### src/rtl/alu_vector_sequencer.sv
// Self-test sequencer: fetches 101-bit ALU vectors, applies them to the ALU under
// test, checks {Y, Zero, Overflow} and reports pass, error count and first failing index.
module alu_vector_sequencer #(
  parameter int ADDR_W = 4,
  parameter int SETTLE = 1,
  parameter int VEC_W  = 101
) (
  input  logic              clk,
  input  logic              reset,
  input  logic              start,
  input  logic [ADDR_W:0]   num_vectors,
  output logic              mem_rd,
  output logic [ADDR_W-1:0] mem_addr,
  input  logic [VEC_W-1:0]  mem_data,
  output logic [31:0]       alu_a,
  output logic [31:0]       alu_b,
  output logic [2:0]        alu_f,
  input  logic [31:0]       alu_y,
  input  logic              alu_zero,
  input  logic              alu_ovf,
  output logic              busy,
  output logic              done,
  output logic              pass,
  output logic [ADDR_W:0]   err_count,
  output logic [ADDR_W-1:0] first_fail_idx,
  output logic              first_fail_valid
);

  localparam int CW = ADDR_W + 1;
  localparam int SW = (SETTLE < 2) ? 1 : $clog2(SETTLE + 1);
  localparam logic [CW-1:0] MAXN = CW'(1 << ADDR_W);

  typedef enum logic [2:0] {
    S_IDLE, S_FETCH, S_LOAD, S_SETTLE, S_CHECK, S_DONE
  } state_t;

  state_t            state_q;
  logic [CW-1:0]     idx_q, cnt_q, err_q;
  logic [SW-1:0]     set_q;
  logic [31:0]       exp_y_q, alu_a_q, alu_b_q;
  logic [2:0]        alu_f_q;
  logic              exp_zero_q, exp_ovf_q;
  logic              mem_rd_q, busy_q, done_q, pass_q, ffv_q;
  logic [ADDR_W-1:0] mem_addr_q, ffi_q;

  logic [CW-1:0] idx_d, nv_clamp, err_inc;
  logic          mismatch;

  // Index is one bit wider than the address so a full-depth run ends without wrapping.
  assign idx_d    = idx_q + 1'b1;
  assign nv_clamp = (num_vectors > MAXN) ? MAXN : num_vectors;
  assign err_inc  = (err_q == {CW{1'b1}}) ? err_q : err_q + 1'b1;
  assign mismatch = {alu_y, alu_zero, alu_ovf} != {exp_y_q, exp_zero_q, exp_ovf_q};

  always_ff @(posedge clk) begin
    if (reset) begin
      state_q    <= S_IDLE;
      idx_q      <= '0;
      cnt_q      <= '0;
      err_q      <= '0;
      set_q      <= '0;
      exp_y_q    <= '0;
      exp_zero_q <= 1'b0;
      exp_ovf_q  <= 1'b0;
      alu_a_q    <= '0;
      alu_b_q    <= '0;
      alu_f_q    <= '0;
      mem_rd_q   <= 1'b0;
      mem_addr_q <= '0;
      busy_q     <= 1'b0;
      done_q     <= 1'b0;
      pass_q     <= 1'b0;
      ffv_q      <= 1'b0;
      ffi_q      <= '0;
    end else begin
      mem_rd_q <= 1'b0;
      case (state_q)
        S_IDLE, S_DONE: begin
          if (start) begin
            cnt_q  <= nv_clamp;
            idx_q  <= '0;
            err_q  <= '0;
            ffv_q  <= 1'b0;
            ffi_q  <= '0;
            done_q <= 1'b0;
            pass_q <= 1'b0;
            if (nv_clamp == '0) begin
              state_q <= S_DONE;
            end else begin
              state_q    <= S_FETCH;
              busy_q     <= 1'b1;
              mem_rd_q   <= 1'b1;
              mem_addr_q <= '0;
            end
          end else if (state_q == S_DONE) begin
            // busy drops in the same cycle done rises, so status is never ambiguous.
            busy_q <= 1'b0;
            done_q <= 1'b1;
            pass_q <= (err_q == '0);
          end
        end
        S_FETCH: state_q <= S_LOAD;
        S_LOAD: begin
          {exp_ovf_q, exp_zero_q, alu_f_q, alu_a_q, alu_b_q, exp_y_q} <= mem_data;
          set_q   <= SW'(SETTLE);
          state_q <= S_SETTLE;
        end
        S_SETTLE: begin
          if (set_q == SW'(1)) state_q <= S_CHECK;
          else                 set_q   <= set_q - 1'b1;
        end
        S_CHECK: begin
          if (mismatch) begin
            err_q <= err_inc;
            if (!ffv_q) begin
              ffv_q <= 1'b1;
              ffi_q <= idx_q[ADDR_W-1:0];
            end
          end
          idx_q <= idx_d;
          if (idx_d == cnt_q) begin
            state_q <= S_DONE;
          end else begin
            state_q    <= S_FETCH;
            mem_rd_q   <= 1'b1;
            mem_addr_q <= idx_d[ADDR_W-1:0];
          end
        end
        default: state_q <= S_IDLE;
      endcase
    end
  end

  assign mem_rd           = mem_rd_q;
  assign mem_addr         = mem_addr_q;
  assign alu_a            = alu_a_q;
  assign alu_b            = alu_b_q;
  assign alu_f            = alu_f_q;
  assign busy             = busy_q;
  assign done             = done_q;
  assign pass             = pass_q;
  assign err_count        = err_q;
  assign first_fail_idx   = ffi_q;
  assign first_fail_valid = ffv_q;

endmodule

### config.mk
export PLATFORM = asap7
export DESIGN_NAME = alu_vector_sequencer
export DESIGN_NICKNAME = d
export VERILOG_FILES = /design/src/rtl/alu_vector_sequencer.sv
export SDC_FILE = /design/constraint.sdc
export NUM_CORES = 1
export LEC_CHECK = 0
export ABC_CLOCK_PERIOD_IN_PS = 615
export BUFFER_PORTS_ARGS = -buffer_cell BUFx2_ASAP7_75t_R
export CAP_MARGIN = 20
export CORE_AREA = 1 1 13.7 13.9
export CORNER = TC
export CTS_CLUSTER_SIZE = 8
export DETAILED_ROUTE_END_ITERATION = 16
export DIE_AREA = 0 0 14.7 14.9
export GPL_TIMING_DRIVEN = 0
export PLACE_DENSITY = 0.86
export SETUP_SLACK_MARGIN = 15.0
export SLEW_MARGIN = 20
export SYNTH_ARGS = -nofsm -noshare
export SYNTH_HDL_FRONTEND = slang
export SYNTH_SLANG_ARGS = --single-unit
export TNS_END_PERCENT = 100
### constraint.sdc
# times in ps, capacitances in fF
create_clock -name clk -period 615 [get_ports clk]
set_input_delay 61.5 -clock clk [delete_from_list [all_inputs] [get_ports clk]]
set_output_delay 61.5 -clock clk [all_outputs]
set_load 10 [all_outputs]
==> results.py <==
metrics = {
    "outcome": {
        "status": "completed",
    },
    "cts": {
        "clkTransAtPathRegs_ps": 16,
        "ctsHtreeMaxLevel": 4,
        "clk_latency_ps": 84,
        "cts_tree": "built",
        "clock_path_buffers": 2,
        "cts_made_buffers": 17,
        "postCtsHoldBufs": 0,
        "cts_setup_buffers": 0,
        "cts_sinks": 133,
        "clockRootBuffer": "BUFx4",
        "post_cts_resized": 0,
    },
    "synth": {
        "synth_comb_area_leader": "compound AO/OA/AOI/OAI gates",
        "yosysMostFrequentCell": "DFFHQNx1",
        "seq_area_frac_synth": 0.441,
        "synth_area_leaders": "DFFHQNx1, OA211x2, NAND2x1",
        "synth_top_area_cell": "DFFHQNx1",
        "synth-simple-area-share": 0.188,
        "ys_top_cells_by_count": "DFFHQNx1, OA211x2, NAND2x1",
        "synth_xor_area_frac": 0.0801,
        "async_flop_share": 0,
        "synthCells": 653,
        "synthAdderAreaFrac": 0,
        "synth-warning-count": 1,
        "ys_types": 32,
        "synth_seq_cells": 133,
        "avgSynthCellArea_um2": 0.135,
        "synth-compound-area-share": 0.198,
        "synth_top_area_frac": 0.441,
        "synthesis.area_um2": 87.9,
        "synth_top_flop_cell": "DFFHQNx1",
        "syn_nets": 796,
    },
    "sta": {
        "finalSetupViolations": 0,
        "timing.final.ws_setup_ps": 276,
        "max-slew-margin-rel": 0.807,
        "min_period_over_period": 0.551,
        "tns_ps": 0,
        "fin_worst_skew_ps": 6.29,
        "fin_crit_ps": 339,
        "worst_pin_slew_ps": 61.7,
        "rsz0062_at_grt": "no",
        "slew_violations": 0,
        "finalHoldViolCount": 0,
        "fmaxAchievable_ghz": 2.95,
    },
    "detailed_routing": {
        "via_count": 6698,
        "wl_m4_um": 279,
        "ant_nets": 0,
        "wire_per_inst_um": 2.06,
        "routedLengthm2_um": 717,
        "dr_wl_m3_um": 945,
        "first_iter_violations": 152,
        "wl_um": 2070,
        "drc": 0,
        "drt_pass1_iterations": 4,
        "vias_per_cell": 6.66,
    },
    "final_layout": {
        "layout-drive-gt1-share": 0.527,
        "syn_to_final_growth_pct": 29.2,
        "n_antenna_cell": 0,
        "fin_nets": 1042,
        "final_util": 0.708,
    },
    "critical_path": {
        "critPathLaunchType": "register",
        "cp-startpoint": "state_q[1]$_SDFFE_PP0P_",
        "worstReg2RegStart": "state_q[1]$_SDFFE_PP0P_",
        "crit_top_cell": "BUFx6f",
        "critPathArrivalTime_ps": 404,
        "path_cells": "NAND2x2 -> OR2x2 -> BUFx6f -> OR5x1 -> OR4x1 -> BUFx6f -> OA211x2 -> OAI22x1",
        "cp-end-kind": "register",
        "required_ps": 680,
        "cp_slowest_cell": "DFFHQNx1",
        "slowest_delay_ps": 75,
        "crit_fanout": 10,
        "crit_type": "reg -> reg",
    },
    "floorplanning": {
        "die_h_um": 14.9,
        "io_pins": 228,
        "dieArea_um2": 219,
        "core-area_um2": 160,
        "die_width_um": 14.7,
        "start_util": 0.548,
        "num_rows": 47,
    },
    "power": {
        "clkPwrFrac": 0.315,
        "combPwrFrac": 0.321,
        "ir_drop_uv": 2830,
        "power.density_nw_per_um2": 8500,
        "p_sw_frac": 0.337,
        "p_leak_nw": 105,
        "switchingPower_uw": 325,
        "p_int_uw": 639,
        "pwr-share-seq": 0.364,
    },
    "grt": {
        "grt_max_degree": 17,
        "track_usage": 0.114,
        "grt_pass1_vias": 6430,
        "grt_first_pass_wirelength_um": 3180,
        "overflow": 0,
    },
    "placement": {
        "dp_hpwl_um": 1580,
        "io_buffer_count": 227,
        "pre_cts_ws_ps": 267,
        "place.gp.congestion": 0.594,
    },
    "job": {
        "maxCapViolCount": 0,
    },
    "worst_hold_path": {
        "min-delay-start": "mem_data[47]",
        "hold_class": "in -> reg",
    },
}
==> final timing paths <==
kind,endpoint,slack [ps],cells after the start
worst min-delay path,alu_b[15]$_SDFFE_PP0P_,9,2
worst min register to register,err_count[4]$_SDFFE_PP0P_,62,1
worst max register to register,err_count[1]$_SDFFE_PP0P_,276,8
worst max-delay path,err_count[1]$_SDFFE_PP0P_,276,8
==> area by class of cell <==
class | count | area [µm²]
fillers | 829 | 46.8
multi-input cells | 372 | 41.0
repair buffers | 227 | 16.5
well taps | 94 | 2.74
clock buffers | 23 | 5.29
inverters | 101 | 4.42
flip-flops and latches | 133 | 38.8
clock inverters | 9 | 1.06
plain buffers | 47 | 3.72
==> layer usage <==
layer  vias to the layer above  part of all wire  GRT usage
M1                        2653                 -          -
M6                           0                 0          0
M4                         138              0.13     0.0428
M2                        3440              0.35      0.251
M3                         467              0.46      0.217
M5                           0             0.063     0.0499
M7                           -                 0          0
==> cell usage in the layout (no fill, tap or decap), types with 9 or more instances in the layout <==
cell,synthesis,final
BUFx10,0,19
XNOR2x1,10,10
OA211x2,112,112
NAND2x1,110,110
INVx1,101,101
OA21x2,9,9
AO32x1,9,9
NOR2x1,14,14
OR4x1,10,10
OR3x1,15,15
XNOR2x2,31,31
BUFx2,43,270
DFFHQNx1,133,133
==> flip-flops by register name, indices dropped and copies added (netlist names) <==
register	flops
idx_q	5
first_fail_idx	4
exp_ovf_q	1
alu_b	32
alu_f	3
busy	1
set_q	1
state_q	3
exp_y_q	32
err_count	5
done	1
cnt_q	5
pass	1
alu_a	32
mem_addr	4
exp_zero_q	1
first_fail_valid	1
mem_rd	1
==> power groups by stage <==
stage	Combinational, mW	Sequential, mW	Clock (mW)
6_report	0.309	0.351	0.304
5_1_grt	0.321	0.353	0.314
4_1_cts	0.310	0.351	0.305
3_5_place_dp	0.308	0.359	0
3_3_place_gp	0.307	0.359	0
2_1_floorplan	0.248	0.356	0
==> stage by stage <==
stage | instances | hold WS, ps | power, mW | area [µm²]
3_5_place_dp | 974 | 61.3 | 0.668 | 107
2_1_floorplan | 653 | 56.0 | 0.605 | 87.9
3_3_place_gp | 974 | 59.0 | 0.665 | 107
6_report | 1006 | 8.69 | 0.965 | 114
4_1_cts | 1006 | 8.15 | 0.967 | 114
5_1_grt | 1006 | 4.96 | 0.988 | 114
==> logic make-up (layout without fill, tap and decap cells) <==
group	count (synthesis)	count (layout)
buffers and inverters	148	407
AND/OR/NAND/NOR	182	182
flip-flops	133	133
XOR/XNOR	43	43
AO/OA/AOI/OAI	147	147
==> critical path, delay by kind of cell (launching register included) <==
family                 cells  cell delay [ps]
AOI/OAI and AO/OA          2               52
buffers and inverters      2               49
DFF                        1               75
and+or+nand+nor            4              142
Note: power is estimated with default switching activity, not from simulation.
